$ cat config.mk
export PLATFORM = asap7
export DESIGN_NAME = tmds_channel_rx_flat
export DESIGN_NICKNAME = d
export VERILOG_FILES = /design/src/rtl/tmds_channel_rx_if.sv /design/src/rtl/tmds_channel_rx.sv /design/src/flat_wrapper.sv
export SDC_FILE = /design/constraint.sdc
export NUM_CORES = 1
export LEC_CHECK = 0
export BUFFER_PORTS_ARGS = -buffer_cell BUFx2_ASAP7_75t_R
export CORE_ASPECT_RATIO = 1.1
export CORE_MARGIN = 1.2
export CORE_UTILIZATION = 45
export CORNER = WC
export CTS_CLUSTER_DIAMETER = 50
export DETAILED_ROUTE_END_ITERATION = 10
export GPL_ROUTABILITY_DRIVEN = 0
export HOLD_SLACK_MARGIN = 10.0
export SETUP_SLACK_MARGIN = 5.0
export SLEW_MARGIN = 20
export SYNTH_ARGS = -nofsm -noshare
export SYNTH_HDL_FRONTEND = slang
export SYNTH_SLANG_ARGS = --single-unit
$ cat constraint.sdc
# times in ps, capacitances in fF
create_clock -name clk_pixel -period 1240 [get_ports clk_pixel]
set_input_delay 248 -clock clk_pixel [delete_from_list [all_inputs] [get_ports clk_pixel]]
set_output_delay 248 -clock clk_pixel [all_outputs]
set_load 10 [all_outputs]
$ cat src/rtl/tmds_channel_rx_if.sv
`default_nettype none
// ============================================================================
// Module   : tmds_channel_rx_if
// Brief    : Word/decode bundle between a TMDS word source and the channel RX.
// Revision : 1.0 - initial release
// ============================================================================
interface tmds_channel_rx_if;
    logic [9:0] raw_word;
    logic [7:0] data;
    logic       c0;
    logic       c1;
    logic       de;
    logic       locked;
    logic [3:0] align_offset;
    logic       lock_lost;

    modport master (
        output raw_word,
        input  data, c0, c1, de, locked, align_offset, lock_lost
    );

    modport slave (
        input  raw_word,
        output data, c0, c1, de, locked, align_offset, lock_lost
    );
endinterface
`default_nettype wire

$ cat src/rtl/tmds_channel_rx.sv
`default_nettype none
// ============================================================================
// Module   : tmds_channel_rx
// Brief    : TMDS channel receiver: word alignment search and 8b/10b decode.
// Revision : 1.0 - initial release
// ============================================================================
module tmds_channel_rx #(
    parameter int CTRL_RUN      = 8,
    parameter int SEARCH_WINDOW = 64,
    parameter int CTRL_TIMEOUT  = 2048
) (
    input  wire logic         clk_pixel,
    input  wire logic         reset,
    tmds_channel_rx_if.slave  bus
);

    localparam int RUN_W = $clog2(CTRL_RUN + 1);
    localparam int WIN_W = $clog2(SEARCH_WINDOW + 1);
    localparam int TO_W  = $clog2(CTRL_TIMEOUT + 1);

    localparam logic [RUN_W-1:0] C_RUN_LAST = RUN_W'(CTRL_RUN - 1);
    localparam logic [WIN_W-1:0] C_WIN_LAST = WIN_W'(SEARCH_WINDOW - 1);
    localparam logic [TO_W-1:0]  C_TO_LAST  = TO_W'(CTRL_TIMEOUT - 1);
    localparam logic [RUN_W-1:0] C_RUN_MAX  = '1;
    localparam logic [WIN_W-1:0] C_WIN_MAX  = '1;
    localparam logic [TO_W-1:0]  C_TO_MAX   = '1;

    typedef enum logic [1:0] {
        ST_SEARCH = 2'd0,
        ST_SLIP   = 2'd1,
        ST_LOCKED = 2'd2
    } state_t;

    state_t           state_q,     state_d;
    logic [3:0]       offset_q,    offset_d;
    logic [9:0]       prev_word_q;
    logic [RUN_W-1:0] run_cnt_q,   run_cnt_d;
    logic [WIN_W-1:0] win_cnt_q,   win_cnt_d;
    logic [TO_W-1:0]  to_cnt_q,    to_cnt_d;
    logic [7:0]       data_q,      data_d;
    logic             c0_q,        c0_d;
    logic             c1_q,        c1_d;
    logic             de_q,        de_d;
    logic             locked_q,    locked_d;
    logic             lock_lost_q, lock_lost_d;

    logic [19:0]      w_pair;
    logic [9:0]       w_window;
    logic             w_is_token;
    logic [1:0]       w_token_c;
    logic [7:0]       w_q;
    logic [7:0]       w_decoded;
    logic [3:0]       w_next_offset;

    // Offset 0 selects the previous word; higher offsets pull in bits of the current word.
    assign w_pair        = {bus.raw_word, prev_word_q};
    assign w_window      = 10'(w_pair >> offset_q);
    assign w_next_offset = (offset_q == 4'd9) ? 4'd0 : offset_q + 4'd1;

    always_comb begin
        w_is_token = 1'b1;
        w_token_c  = 2'b00;
        case (w_window)
            10'h354: w_token_c = 2'b00;
            10'h0AB: w_token_c = 2'b01;
            10'h154: w_token_c = 2'b10;
            10'h2AB: w_token_c = 2'b11;
            default: w_is_token = 1'b0;
        endcase
    end

    always_comb begin
        w_q          = w_window[9] ? ~w_window[7:0] : w_window[7:0];
        w_decoded    = 8'h00;
        w_decoded[0] = w_q[0];
        for (int i = 1; i < 8; i++) begin
            w_decoded[i] = w_window[8] ? (w_q[i] ^ w_q[i-1]) : ~(w_q[i] ^ w_q[i-1]);
        end
    end

    always_comb begin
        state_d     = state_q;
        offset_d    = offset_q;
        run_cnt_d   = run_cnt_q;
        win_cnt_d   = win_cnt_q;
        to_cnt_d    = to_cnt_q;
        lock_lost_d = 1'b0;
        case (state_q)
            ST_SEARCH: begin
                // A completed token run takes priority over an expiring window.
                if (w_is_token && (run_cnt_q >= C_RUN_LAST)) begin
                    state_d   = ST_LOCKED;
                    run_cnt_d = '0;
                    win_cnt_d = '0;
                    to_cnt_d  = '0;
                end else if (win_cnt_q >= C_WIN_LAST) begin
                    state_d   = ST_SLIP;
                    run_cnt_d = '0;
                    win_cnt_d = '0;
                end else begin
                    if (w_is_token) begin
                        run_cnt_d = (run_cnt_q == C_RUN_MAX) ? run_cnt_q : run_cnt_q + 1'b1;
                    end else begin
                        run_cnt_d = '0;
                    end
                    win_cnt_d = (win_cnt_q == C_WIN_MAX) ? win_cnt_q : win_cnt_q + 1'b1;
                end
            end
            ST_SLIP: begin
                state_d   = ST_SEARCH;
                offset_d  = w_next_offset;
                run_cnt_d = '0;
                win_cnt_d = '0;
                to_cnt_d  = '0;
            end
            ST_LOCKED: begin
                if (w_is_token) begin
                    to_cnt_d = '0;
                end else if (to_cnt_q >= C_TO_LAST) begin
                    state_d     = ST_SEARCH;
                    offset_d    = w_next_offset;
                    lock_lost_d = 1'b1;
                    run_cnt_d   = '0;
                    win_cnt_d   = '0;
                    to_cnt_d    = '0;
                end else begin
                    to_cnt_d = (to_cnt_q == C_TO_MAX) ? to_cnt_q : to_cnt_q + 1'b1;
                end
            end
            default: begin
                state_d   = ST_SEARCH;
                offset_d  = 4'd0;
                run_cnt_d = '0;
                win_cnt_d = '0;
                to_cnt_d  = '0;
            end
        endcase
    end

    // Decoded outputs are gated by the lock flag registered alongside them.
    always_comb begin
        locked_d = (state_d == ST_LOCKED);
        data_d   = 8'h00;
        c0_d     = 1'b0;
        c1_d     = 1'b0;
        de_d     = 1'b0;
        if (locked_d) begin
            if (w_is_token) begin
                c0_d = w_token_c[0];
                c1_d = w_token_c[1];
            end else begin
                de_d   = 1'b1;
                data_d = w_decoded;
            end
        end
    end

    always_ff @(posedge clk_pixel or posedge reset) begin
        if (reset) begin
            state_q     <= ST_SEARCH;
            offset_q    <= 4'd0;
            prev_word_q <= 10'd0;
            run_cnt_q   <= '0;
            win_cnt_q   <= '0;
            to_cnt_q    <= '0;
            data_q      <= 8'h00;
            c0_q        <= 1'b0;
            c1_q        <= 1'b0;
            de_q        <= 1'b0;
            locked_q    <= 1'b0;
            lock_lost_q <= 1'b0;
        end else begin
            state_q     <= state_d;
            offset_q    <= offset_d;
            prev_word_q <= bus.raw_word;
            run_cnt_q   <= run_cnt_d;
            win_cnt_q   <= win_cnt_d;
            to_cnt_q    <= to_cnt_d;
            data_q      <= data_d;
            c0_q        <= c0_d;
            c1_q        <= c1_d;
            de_q        <= de_d;
            locked_q    <= locked_d;
            lock_lost_q <= lock_lost_d;
        end
    end

    assign bus.data         = data_q;
    assign bus.c0           = c0_q;
    assign bus.c1           = c1_q;
    assign bus.de           = de_q;
    assign bus.locked       = locked_q;
    assign bus.align_offset = offset_q;
    assign bus.lock_lost    = lock_lost_q;

endmodule
`default_nettype wire
$ cat src/flat_wrapper.sv
// flat-port wrapper written by rule: the top's interface ports become plain ports
module tmds_channel_rx_flat 
#(
    parameter int CTRL_RUN      = 8,
    parameter int SEARCH_WINDOW = 64,
    parameter int CTRL_TIMEOUT  = 2048
)
  (clk_pixel, reset, bus_raw_word, bus_data, bus_c0, bus_c1, bus_de, bus_locked, bus_align_offset, bus_lock_lost);
  tmds_channel_rx_if bus_i ();
  input  wire logic clk_pixel;
  input  wire logic reset;
  input wire logic [$bits(bus_i.raw_word)-1:0] bus_raw_word;
  output wire logic [$bits(bus_i.data)-1:0] bus_data;
  output wire logic [$bits(bus_i.c0)-1:0] bus_c0;
  output wire logic [$bits(bus_i.c1)-1:0] bus_c1;
  output wire logic [$bits(bus_i.de)-1:0] bus_de;
  output wire logic [$bits(bus_i.locked)-1:0] bus_locked;
  output wire logic [$bits(bus_i.align_offset)-1:0] bus_align_offset;
  output wire logic [$bits(bus_i.lock_lost)-1:0] bus_lock_lost;
  assign bus_i.raw_word = bus_raw_word;
  assign bus_data = bus_i.data;
  assign bus_c0 = bus_i.c0;
  assign bus_c1 = bus_i.c1;
  assign bus_de = bus_i.de;
  assign bus_locked = bus_i.locked;
  assign bus_align_offset = bus_i.align_offset;
  assign bus_lock_lost = bus_i.lock_lost;
  tmds_channel_rx #(.CTRL_RUN(CTRL_RUN), .SEARCH_WINDOW(SEARCH_WINDOW), .CTRL_TIMEOUT(CTRL_TIMEOUT)) u_core (.clk_pixel(clk_pixel), .reset(reset), .bus(bus_i));
endmodule
# == Word level (Yosys, flattened, before mapping) ==
# Index checks and enable logic that the tools add are counted.
# op_classes
addsub,4
n_lt_le_gt_ge,3
n_eq_ne,17
shift,1
muxes,48
n_bitwise,16
reduce_logical,7
# ops
operator,n
$mux W12,4
$mux W4,9
$mux W7,5
$mux W8,3
$pmux W12 S2,1
$eq A10 B10 Y1 const B,2
$shr A20 B4 Y10,1
$mux W1,17
$pmux W7 S2,1
$add A12 B1 Y12 const B,1
$eq A12 B12 Y1 const B,1
$ge A12 B11 Y1 const B,1
$pmux W4 S3,1
$eq A10 B8 Y1 const B,1
$eq A10 B9 Y1 const B,1
$reduce_and A3 Y1,3
$add A4 B1 Y4 const B,2
$eq A4 B4 Y1 const B,2
$mux W2,4
$ne A4 B2 Y1 const B,2
$not A1 Y1,8
$not A8 Y8,1
$pmux W4 S2,1
$add A7 B1 Y7 const B,1
other kinds (15),23
# totals
register_bits,52
inputBits,12
out_inout_bits,17
word_cells,108

# == Logic depth before layout (Yosys ltp) ==
# Gate-level depths: netlist of run 1.
# depth
word_depth,9
ltp_mapped,12
mapped_depth_nobuf,9

# == Least setup slack after synthesis of run 1 ==
# Ideal clock, no wire load.
# synth_path
kind,input port to flip-flop
start,input bus_raw_word[2]
end,register u_core.to_cnt_q[9]
setup_time_ps,37.2
t_arrival_ps,709.1
required_time_ps,1202.8
slack_ps,493.7
stages,11
path_buffers,2
cell_sequence,AND2x2 > AOI21x1 > AO32x1 > OA33x2 > AOI21x1 > AND4x1 > BUFx6f > AOI221x1 > BUFx6f > OR3x1 > AOI21x1
# synth_between
elab_chain_cells,7
elab_cells_between_ends,13
cone_classes,eq/ne: 6; shift: 1; mux: 3; reduce/logical: 3
# synth_rtl
element,line,text
start: declaration,flat_wrapper.sv:12,input wire logic [$bits(bus_i.raw_word)-1:0] bus_raw_word;
$shr A20 B4 Y10 (*),tmds_channel_rx.sv:57,assign w_window = 10'(w_pair >> offset_q);
"$eq A10 B10 Y1, or another cell as far along",tmds_channel_rx.sv:63,case (w_window)
$reduce_or A4 Y1 (no source line) (*),n/a,
$mux W1 (*),tmds_channel_rx.sv:63,
$logic_and A1 B1 Y1,tmds_channel_rx.sv:91,if (w_is_token && (run_cnt_q >= C_RUN_LAST)) begin
$ne A2 B1 Y1 (no source line),n/a,
$reduce_and A2 Y1 (no source line),n/a,
end signal: assignment,tmds_channel_rx.sv:178,to_cnt_q <= to_cnt_d;
end: declaration,tmds_channel_rx.sv:39,"logic [TO_W-1:0] to_cnt_q, to_cnt_d;"
# Mark *: on every way between the ends. The rest lies on a longest branch, timed or not.
# A chain may end at the register's enable or synchronous reset.

# == Worst setup path in the final report of run 1 ==
# layout_path
start,"register u_core.offset_q[1], in the netlist u_core.bus.align_offset[1]"
end,register u_core.win_cnt_q[4]
# layout_between
elab_chain_cells,7
elab_cells_between_ends,13
cone_classes,eq/ne: 6; shift: 1; mux: 3; reduce/logical: 3
# layout_rtl
element,line,text
start: declaration,tmds_channel_rx.sv:35,"logic [3:0] offset_q, offset_d;"
start signal: assignment,tmds_channel_rx.sv:174,offset_q <= offset_d;
$shr A20 B4 Y10 (*),tmds_channel_rx.sv:57,
"$eq A10 B10 Y1, or another cell as far along",tmds_channel_rx.sv:63,
$reduce_or A4 Y1 (no source line) (*),n/a,
$mux W1 (*),tmds_channel_rx.sv:63,
$logic_and A1 B1 Y1,tmds_channel_rx.sv:91,
$ne A4 B2 Y1 (no source line) / $mux W7 (equally long branches),n/a,
$reduce_and A3 Y1 (no source line) / $pmux W7 S2 (equally long branches),n/a,
end signal: assignment,tmds_channel_rx.sv:177,win_cnt_q <= win_cnt_d;
end: declaration,tmds_channel_rx.sv:38,"logic [WIN_W-1:0] win_cnt_q, win_cnt_d;"
# Marks and branches as above.

==> impl_metrics.yaml, run 1 <==
status:
  outcome: "completed"
setup_path:
  r2r_cells: 12
  r2r-start: "u_core.bus.align_offset[1]"
  r2r_slack_ps: 361
  cp-start-kind: "flop"
  r2r-end: "u_core.win_cnt_q[4]"
  worstPathRequired_ps: 1321
  slowest_delay_ps: 137
  crit_chain: "BUFx2, AND2x2, AOI21x1, AO32x1, OA33x2, AOI21x1, AND4x1, AOI221x1, BUFx3, BUFx3, AO32x1, AO22x1"
  worst_setup_path_end_kind: "flop"
  critical_path_class: "flop to flop"
  crit_path_max_fanout: 35
  slowest_stage: "DFFASRHQNx1"
  critPathArrivalTime_ps: 960
pwr:
  ir_drop_v: 0.000549
  p_leak_nw: 591
  power_density_nw_per_um2: 968
  p_total_mw: 0.0545
cells_and_area:
  final_util: 0.517
  drive_gt1_frac: 0.313
  fin_cells: 527
  diodes: 0
  nFillCells: 622
  seq_area_um2: 18.2
  nets: 458
  multiInputGateArea_um2: 27.9
  area_growth_pct: 9.74
  final_area_um2: 56.3
clock_network:
  clk_pin_slew_ps: 42
  clockRootBuffer: "BUFx4"
  clock-sinks: 48
  postCtsSetupBuffers: 0
  cts_resized: 0
  h-tree-depth: 2
  cts_hold_buf: 0
  cts_buffers: 5
  clk_latency_ps: 85
  cts.path.max_buffers: 2
  cts_tree: "done"
grt:
  grt_use_m2: 0.159
  grt_util_m4: 0.0155
  grt_pass1_vias: 3321
  grt_usage: 0.0718
  grt_pass1_wl_mm: 1.64
  use_m3: 0.155
  overflow: 0
  grt_max_degree: 36
  grt-busiest-layer: "M2"
min_path:
  hp-start: "u_core.to_cnt_q[9]"
  hold_path_depth: 1
  holdPathEnd: "u_core.to_cnt_q[9]"
  hold_class: "flop to flop"
route:
  via_per_inst: 6.90
  drt_iter0_drc: 110
  route.m3.wl_um: 523
  vias: 3635
  wl_um: 989
  drc_errors: 0
  ant_nets: 0
  drt-wirelength-per-cell_um: 1.88
  wl_m4_um: 59
  wl_m2_um: 385
  firstDrtPassIters: 3
sta:
  tightestPinTransition_ps: 206
  finalCritPeriodShare: 0.708
  finClkSkew_ps: 6.64
  worst_slack_ps: 361
  report.final.slew_viol_count: 0
  fmax_mhz: 1140
  fin_tns_setup_ps: 0
  final-hold-violation-count: 0
  hold_slack_ps: 84.2
  post-route-min-period_ps: 879
  rsz0062_at_grt: "no"
  setup_viol: 0
  relSlewSlack: 0.357
floorplan:
  start_util: 0.471
  dieArea_um2: 171
  num_io_pins: 29
  die_y_um: 13.6
  die_x_um: 12.6
  rows: 40
  core_region_area_um2: 109
synthesis:
  synthDistinctLibCells: 40
  synth_area_per_cell_um2: 0.133
  ys_seq_area_frac: 0.354
  ys_ff_latch: 48
  syn_inst: 386
  synth-async-reset-ratio: 1.00
  syn_area_um2: 51.3
  yosysWarningCount: 1
  synth_ff_type: "DFFASRHQNx1"
place:
  dp_hpwl_um: 765
  place_inst: 517
  dp_slack_ps: 351
  portBuffers: 28
  dpl_cell_area_um2: 55.2
run:
  maxCapViolations: 0
==> worst max-delay path by stage <==
| stage | cells past startpoint | slack, ps | to | start |
|---|---|---|---|---|
| 2_1_floorplan | 11 | 494 | u_core.to_cnt_q[9] | bus_raw_word[2] |
| 3_3_place_gp | 10 | 368 | u_core.win_cnt_q[4] | u_core.bus.align_offset[1] |
| 3_5_place_dp | 10 | 351 | u_core.win_cnt_q[4] | u_core.bus.align_offset[1] |
| 4_1_cts | 10 | 346 | u_core.win_cnt_q[4] | u_core.bus.align_offset[1] |
| 5_1_grt | 12 | 329 | u_core.win_cnt_q[4] | u_core.bus.align_offset[1] |
| 6_report | 12 | 361 | u_core.win_cnt_q[4] | u_core.bus.align_offset[1] |
==> cell usage in the layout, fill, tap and decap left out, drive strengths merged, types with 2 or more instances in the layout <==
| cell | count |
|---|---|
| NAND2 | 25 |
| BUF | 41 |
| XNOR2 | 11 |
| AO221 | 7 |
| AND4 | 6 |
| AO22 | 5 |
| OA211 | 19 |
| AOI211 | 3 |
| NOR2 | 10 |
| AND3 | 13 |
| DFFASRHQN | 48 |
| OR2 | 7 |
| AOI221 | 6 |
| OR4 | 2 |
| AO32 | 15 |
| AOI21 | 16 |
| AND2 | 35 |
| OA21 | 14 |
| AND5 | 2 |
| TIEHI | 48 |
| OR3 | 9 |
| OAI21 | 5 |
| AO21 | 33 |
| INV | 54 |
| AOI22 | 7 |
==> logic make-up after synthesis <==
logic type      Yosys count  share of synthesized area
flops                    48                      0.354
buf+inv                  81                      0.102
simple gates            111                      0.199
other cells               1                   0.000852
compound gates          133                      0.306
xor+xnor                 12                     0.0375
==> cell usage after synthesis, types with 3 or more instances <==
| master | instances | area, um2 |
|---|---|---|
| INVx1 | 50 | 2.19 |
| DFFASRHQNx1 | 48 | 18.2 |
| AND2x2 | 34 | 2.97 |
| AO21x1 | 33 | 2.89 |
| NAND2x1 | 22 | 1.92 |
| OA211x2 | 19 | 2.22 |
| AOI21x1 | 16 | 1.87 |
| AO32x1 | 15 | 1.75 |
| BUFx2 | 15 | 1.09 |
| OA21x2 | 14 | 1.43 |
| AND3x1 | 13 | 1.14 |
| XNOR2x2 | 11 | 1.76 |
| NOR2x1 | 10 | 0.875 |
| OR3x1 | 9 | 0.787 |
| AO221x1 | 7 | 1.02 |
| AOI22x1 | 7 | 1.02 |
| OR2x2 | 7 | 0.612 |
| AND4x1 | 6 | 0.612 |
| AOI221x1 | 6 | 1.22 |
| BUFx3 | 6 | 0.525 |
| OAI21x1 | 5 | 0.583 |
| AO22x1 | 4 | 0.525 |
| BUFx6f | 4 | 0.583 |
| AOI211x1 | 3 | 0.525 |
| NAND2x2 | 3 | 0.437 |
==> sequential cells by signal, indices dropped and copies added, names as in the netlist <==
register,cells
u_core.bus.align_offset,4
u_core.bus.c0,1
u_core.bus.c1,1
u_core.bus.data,8
u_core.bus.de,1
u_core.bus.lock_lost,1
u_core.bus.locked,1
u_core.prev_word_q,10
u_core.run_cnt_q,3
u_core.state_q,1
u_core.to_cnt_q,11
u_core.win_cnt_q,6
==> worst max-delay path: cells and delay by family (launching register included) <==
kind	cells	cell delay [ps]
AND/OR/NAND/NOR	2	149
buffers and inverters	3	225
AO/OA/AOI/OAI	7	359
flip-flops	1	137
==> area by class of cell <==
class,instances,area share
inverter,53,0.0427
multi-input combinational,256,0.495
tie,48,0.0373
tap,80,0.0414
clock buffer,7,0.0153
clock inverter,1,0.00129
timing repair buffer,34,0.0445
sequential,48,0.323
==> report_power, final <==
part	internal [mW]	total [mW]	leakage [nW]	switching, mW
sequential	0.0231	0.0235	102	0.000227
combinational	0.00388	0.00926	473	0.00491
clock	0.0102	0.0218	15.9	0.0115
==> routing by layer <==
metal,share of wire,vias to the layer above
M7,0,-
M6,0,0
M5,0.021,0
M4,0.060,20
M3,0.53,143
M2,0.39,2049
M1,-,1423
No activity file was read; power rests on OpenSTA's default activity.
==> run 2, diff against run 1 <==
--- a/config.mk
+++ b/config.mk
@@ -5,6 +5,7 @@
 export SDC_FILE = /design/constraint.sdc
 export NUM_CORES = 1
 export LEC_CHECK = 0
+export ABC_AREA = 1
 export BUFFER_PORTS_ARGS = -buffer_cell BUFx2_ASAP7_75t_R
 export CORE_ASPECT_RATIO = 1.1
 export CORE_MARGIN = 1.2
==> constraint.sdc (replaced) <==
# times in ps, capacitances in fF
create_clock -name clk_pixel -period 850 [get_ports clk_pixel]
set_input_delay 170 -clock clk_pixel [delete_from_list [all_inputs] [get_ports clk_pixel]]
set_output_delay 170 -clock clk_pixel [all_outputs]
set_load 10 [all_outputs]
==> run 2 against run 1 <==
Compared with the run above: sequential cell count stayed put; design area is 37% higher; first-iteration DRC count is 41% lower; total power increased by 110%; synthesized area up 40%; critical path type unchanged; critical endpoint is now u_core.bus.locked.
==> impl_metrics.yaml, run 2 <==
synthesis:
  synthTopCellsByArea: "DFFASRHQNx1 25%, OAI21x1 15%, AOI21x1 13%"
  syn_inst: 605
  synth_most_common_cell: "NAND2x1"
  synth_ff_type: "DFFASRHQNx1"
  synth-async-reset-ratio: 1.00
  synthDistinctLibCells: 31
  ys_ff_latch: 48
  syn_area_um2: 71.6
  yosys.area.top_type_share: 0.254
  ys_top_cells_by_count: "103 x NAND2x1, 91 x OAI21x1, 85 x INVx1"
  synth_area_per_cell_um2: 0.118
  ys_seq_area_frac: 0.254
  yosysWarningCount: 1
  synth_top_area_cell: "DFFASRHQNx1"
grt:
  grt_max_degree: 39
  grt_pass1_wl_mm: 2.36
  overflow: 0
  grt_pass1_vias: 4707
  grt_usage: 0.0814
sta:
  relSlewSlack: 0.399
  post-route-min-period_ps: 733
  tightestPinTransition_ps: 192
  finClkSkew_ps: 5.67
  rsz0062_at_grt: "no"
  fmax_mhz: 1360
  report.final.slew_viol_count: 0
  final-hold-violation-count: 0
  fin_tns_setup_ps: 0
  setup_viol: 0
  finalCritPeriodShare: 0.863
pwr:
  pwr-share-comb: 0.353
  switching_share: 0.395
  intPower_mw: 0.0671
  p_sw_mw: 0.0444
  power_frac_seq: 0.409
  p_leak_nw: 807
  ir_drop_v: 0.000614
  clkPwrFrac: 0.237
  power_density_nw_per_um2: 1450
  p_total_mw: 0.112
setup_path:
  crit_buf_inv: 4
  r2r-end: "u_core.bus.locked"
  worst_setup_path_end_kind: "flop"
  r2r_cells: 13
  r2r_slack_ps: 117
  crit_path_max_fanout: 27
  slowest_stage: "DFFASRHQNx1"
  cp-start-kind: "flop"
  critPathArrivalTime_ps: 792
  r2r-start: "u_core.bus.align_offset[0]"
  crit_cells: 13
  slowest_delay_ps: 122
  cpLargestDelayFamily: "compound AO/OA/AOI/OAI gates"
  critical_path_class: "flop to flop"
  crit_chain: "BUFx3, NAND2x2, INVx3, OAI21x1, AOI21x1, NOR2x1, OAI21x1, INVx4, OAI21x1, NAND2x2, AOI21x1, INVx4, NAND2x2"
  worstPathRequired_ps: 909
clock_network:
  cts_resized: 0
  h-tree-depth: 2
  cts_buffers: 5
  cts.path.max_buffers: 2
  clk_latency_ps: 87
  clk_pin_slew_ps: 41
  postCtsSetupBuffers: 0
  clock-sinks: 48
  cts_tree: "done"
  cts_hold_buf: 0
  clockRootBuffer: "BUFx4"
run:
  maxCapViolations: 0
floorplan:
  die_y_um: 15.6
  core_region_area_um2: 155
  start_util: 0.461
  dieArea_um2: 226
  die_x_um: 14.4
  rows: 48
  num_io_pins: 29
route:
  drt-wirelength-per-cell_um: 1.90
  wl_m4_um: 95
  firstDrtPassIters: 3
  ant_nets: 0
  vias: 5079
  wl_m2_um: 533
  drc_errors: 0
  drt_iter0_drc: 65
  route.m3.wl_um: 809
  top_layer: "M5"
  wl_mm: 1.47
  via_per_inst: 6.59
min_path:
  hp-start: "u_core.to_cnt_q[4]"
  hold_path_depth: 1
  holdPathEnd: "u_core.to_cnt_q[4]"
  hold_class: "flop to flop"
status:
  outcome: "completed"
cells_and_area:
  final_cell_mix: "103 x NAND2x1, 91 x OAI21x1, 83 x INVx1, 81 x AOI21x1, 69 x NOR2x1"
  nets: 687
  final_area_um2: 77.3
  drive_gt1_frac: 0.156
  final_common_cell: "NAND2x1"
  diodes: 0
  largest_register_ffs: 11
  final_util: 0.498
  area_growth_pct: 7.94
  regMostFlops: "u_core.to_cnt_q"
place:
  portBuffers: 28
  dp_hpwl_mm: 1.19
  dpl_cell_area_um2: 76.2
-- run 2: cell count changes in the layout (fill, tap and decap cells not counted), sizes merged, moves of 9 or more --
cell	change
OAI21	+86
AND2	-21
XNOR2	-11
OA21	-12
AOI21	+65
AND3	+9
NOR2	+63
AO32	-15
OA211	-18
NAND2	+85
XOR2	+15
AO21	-24
INV	+43
-- run 2: metal layers --
layer	vias up	track usage
M6	0	0
M3	200	0.182
M7	-	0
M4	28	0.0160
M5	0	0.0174
M2	2842	0.175
M1	2009	-
-- run 2: cell families (layout without fill, tap and decap cells) --
family / after synthesis / in the layout / share of synthesized area
xor gates and xnor gates: 16 / 16 / 0.0358
and+or+nand+nor: 234 / 234 / 0.303
buffers and inverters: 121 / 144 / 0.109
other: 1 / 48 / 0.000611
DFF: 48 / 48 / 0.254
AOI/OAI and AO/OA: 185 / 185 / 0.297
-- run 2: per-stage QoR --
stage / hold slack (ps) / cells / setup WS (ps)
after global routing: 79.3 / 771 / 82.1
after CTS: 82.7 / 769 / 105
after global placement: 82.3 / 762 / 123
after detailed placement: 83.4 / 762 / 109
after floorplan: 79.3 / 652 / 224
final: 82.2 / 771 / 117
-- run 2: how the worst max path moves through the flow --
stage | startpoint | slack [ps] | to
floorplan | bus_raw_word[0] | 224 | u_core.bus.locked
global placement | u_core.bus.align_offset[1] | 123 | u_core.bus.locked
detailed placement | u_core.bus.align_offset[1] | 109 | u_core.bus.locked
CTS | u_core.bus.align_offset[1] | 105 | u_core.bus.locked
global route | u_core.bus.align_offset[0] | 82 | u_core.bus.locked
finish | u_core.bus.align_offset[0] | 117 | u_core.bus.locked
-- run 2: power by group through the flow --
stage | Combinational, mW | Sequential [mW] | Clock [mW]
6_report | 0.0397 | 0.0459 | 0.0267
5_1_grt | 0.0417 | 0.0462 | 0.0292
4_1_cts | 0.0399 | 0.0460 | 0.0277
3_5_place_dp | 0.0399 | 0.0472 | 0
3_3_place_gp | 0.0393 | 0.0471 | 0
2_1_floorplan | 0.0343 | 0.0468 | 0
-- run 2: final cells by class --
class / count / area [um2]
clock buffers: 5 / 0.510
clock inverters: 2 / 0.146
fillers: 879 / 78.0
inverters: 95 / 4.49
multi-input cells: 435 / 45.6
flip-flops and latches: 48 / 18.2
well taps: 96 / 2.80
tie cells: 48 / 2.10
repair buffers: 42 / 3.50
-- run 2: worst register-to-register path: cells and delay by family, from the launching register on --
kind	cells	stage delay (ps)
and+or+nand+nor	4	127
buffers and inverters	4	208
AOI/OAI and AO/OA	5	249
DFF	1	122
==> run 3, diff against run 2 <==
--- a/config.mk
+++ b/config.mk
@@ -8,7 +8,6 @@
 export ABC_AREA = 1
 export BUFFER_PORTS_ARGS = -buffer_cell BUFx2_ASAP7_75t_R
 export CORE_ASPECT_RATIO = 1.1
-export CORE_MARGIN = 1.2
 export CORE_UTILIZATION = 45
 export CORNER = WC
 export CTS_CLUSTER_DIAMETER = 50
==> run 3 against run 2 <==
Compared with the run above: wire length up 0.14%; non-clock buffer count up 1; total power up 2.9%; clock skew up 2.2 ps; highest routed layer unchanged; die area down 5.3%; clock power up 12%; global-route usage up 0.66 points; count of clock-buffer cells in the layout unchanged.
==> impl_metrics.yaml, run 3 (synthesis gave the netlist of run 2 again) <==
floorplan:
  die_y_um: 15.2
  rows: 48
  core_region_area_um2: 155
  num_io_pins: 29
  die_x_um: 14.0
  dieArea_um2: 214
  start_util: 0.461
min_path:
  hold_class: "flop to flop"
  holdPathEnd: "u_core.to_cnt_q[8]"
  hold_path_depth: 1
  hp-start: "u_core.to_cnt_q[8]"
grt:
  grt_usage: 0.0880
  overflow: 0
  grt_pass1_vias: 4723
  grt_max_degree: 39
  grt_pass1_wl_mm: 2.37
status:
  outcome: "completed"
setup_path:
  worst_setup_path_end_kind: "flop"
  slowest_stage: "DFFASRHQNx1"
  r2r-start: "u_core.bus.align_offset[0]"
  critPathArrivalTime_ps: 799
  cp-start-kind: "flop"
  slowest_delay_ps: 165
  r2r_slack_ps: 110
  r2r_cells: 14
  critical_path_class: "flop to flop"
  worstSetupStartpoint: "u_core.bus.align_offset[0]"
  crit_path_max_fanout: 26
  worstPathRequired_ps: 909
  crit_chain: "INVx5, NAND2x1, AOI21x1, NOR2x1, NOR2x1, INVx1, AOI21x1, NOR2x1, NAND2x1, OAI21x1, NAND2x2, AOI21x1, INVx4, OAI21x1"
  cpLargestDelayFamily: "compound AO/OA/AOI/OAI gates"
  crit_cells: 14
  crit_buf_inv: 3
  r2r-end: "u_core.win_cnt_q[1]"
sta:
  report.final.slew_viol_count: 0
  rsz0062_at_grt: "no"
  post-route-min-period_ps: 740
  fmax_mhz: 1350
  setup_viol: 0
  hold_slack_ps: 82.3
  fin_tns_setup_ps: 0
  finClkSkew_ps: 7.85
  final-hold-violation-count: 0
  relSlewSlack: 0.387
  tightestPinTransition_ps: 196
  finalCritPeriodShare: 0.871
route:
  drc_errors: 0
  vias: 4976
  drt_iter0_drc: 74
  via_per_inst: 6.44
  wl_mm: 1.47
  drt-wirelength-per-cell_um: 1.90
  ant_nets: 0
  firstDrtPassIters: 3
clock_network:
  cts_hold_buf: 0
  clk_latency_ps: 90
  clockRootBuffer: "BUFx4"
  postCtsSetupBuffers: 0
  cts_resized: 0
  clock-sinks: 48
  cts_tree: "done"
  cts_buffers: 5
  cts.path.max_buffers: 2
  h-tree-depth: 2
  clk_pin_slew_ps: 48
cells_and_area:
  regMostFlops: "u_core.to_cnt_q"
  final_common_cell: "NAND2x1"
  nets: 688
  diodes: 0
  drive_gt1_frac: 0.158
  largest_register_ffs: 11
  area_growth_pct: 8.12
  final_cell_mix: "103 x NAND2x1, 91 x OAI21x1, 83 x INVx1, 81 x AOI21x1, 69 x NOR2x1"
place:
  dp_hpwl_mm: 1.21
  portBuffers: 28
pwr:
  ir_drop_v: 0.000619
  power_density_nw_per_um2: 1490
  p_leak_nw: 799
run:
  maxCapViolations: 0
[run 3: cell types whose count changed in the layout (fill, tap and decap cells not counted), sizes merged]
cell     delta
BUF         +1
CKINVDC     +1
[run 3: layer usage]
layer,GRT usage,part of all wire,routed length (um)
M7,0,0,0
M6,0,0,0
M2,0.183,0.36,528
M3,0.201,0.56,822
M4,0.0202,0.061,89
M5,0.0180,0.019,28
[run 3: metrics by stage]
stage | utilization | instance area [um2] | instances | total power [mW] | worst slack (ps)
final | 0.499 | 77.5 | 773 | 0.116 | 110
after global placement | 0.492 | 76.5 | 765 | 0.0866 | 123
after global routing | 0.499 | 77.5 | 773 | 0.120 | 77.0
after CTS | 0.499 | 77.5 | 773 | 0.116 | 106
after detailed placement | 0.492 | 76.5 | 765 | 0.0871 | 113
after floorplan | - | 73.7 | 652 | 0.0810 | 224
[run 3: how the worst max path moves through the flow]
stage,end
2_1_floorplan,u_core.bus.locked
3_3_place_gp,u_core.bus.locked
3_5_place_dp,u_core.win_cnt_q[1]
4_1_cts,u_core.win_cnt_q[1]
5_1_grt,u_core.bus.locked
6_report,u_core.win_cnt_q[1]
[run 3: final cells by class]
class,instances,area (um2)
clock buffers,5,0.510
clock inverters,3,0.467
fillers,904,77.9
inverters,95,4.49
multi-input cells,435,45.6
flip-flops and latches,48,18.2
well taps,96,2.80
tie cells,48,2.10
repair buffers,43,3.31
[run 3: power by group]
part	switching, mW	internal (mW)
Sequential	0.00327	0.0425
Combinational	0.0238	0.0153
Clock	0.0198	0.00996
[run 3: worst reg2reg max path: cells and delay by family (launching register included)]
kind	cells	stage delay (ps)
AOI/OAI and AO/OA	5	200
buffers and inverters	3	159
DFF	1	165
and+or+nand+nor	6	186
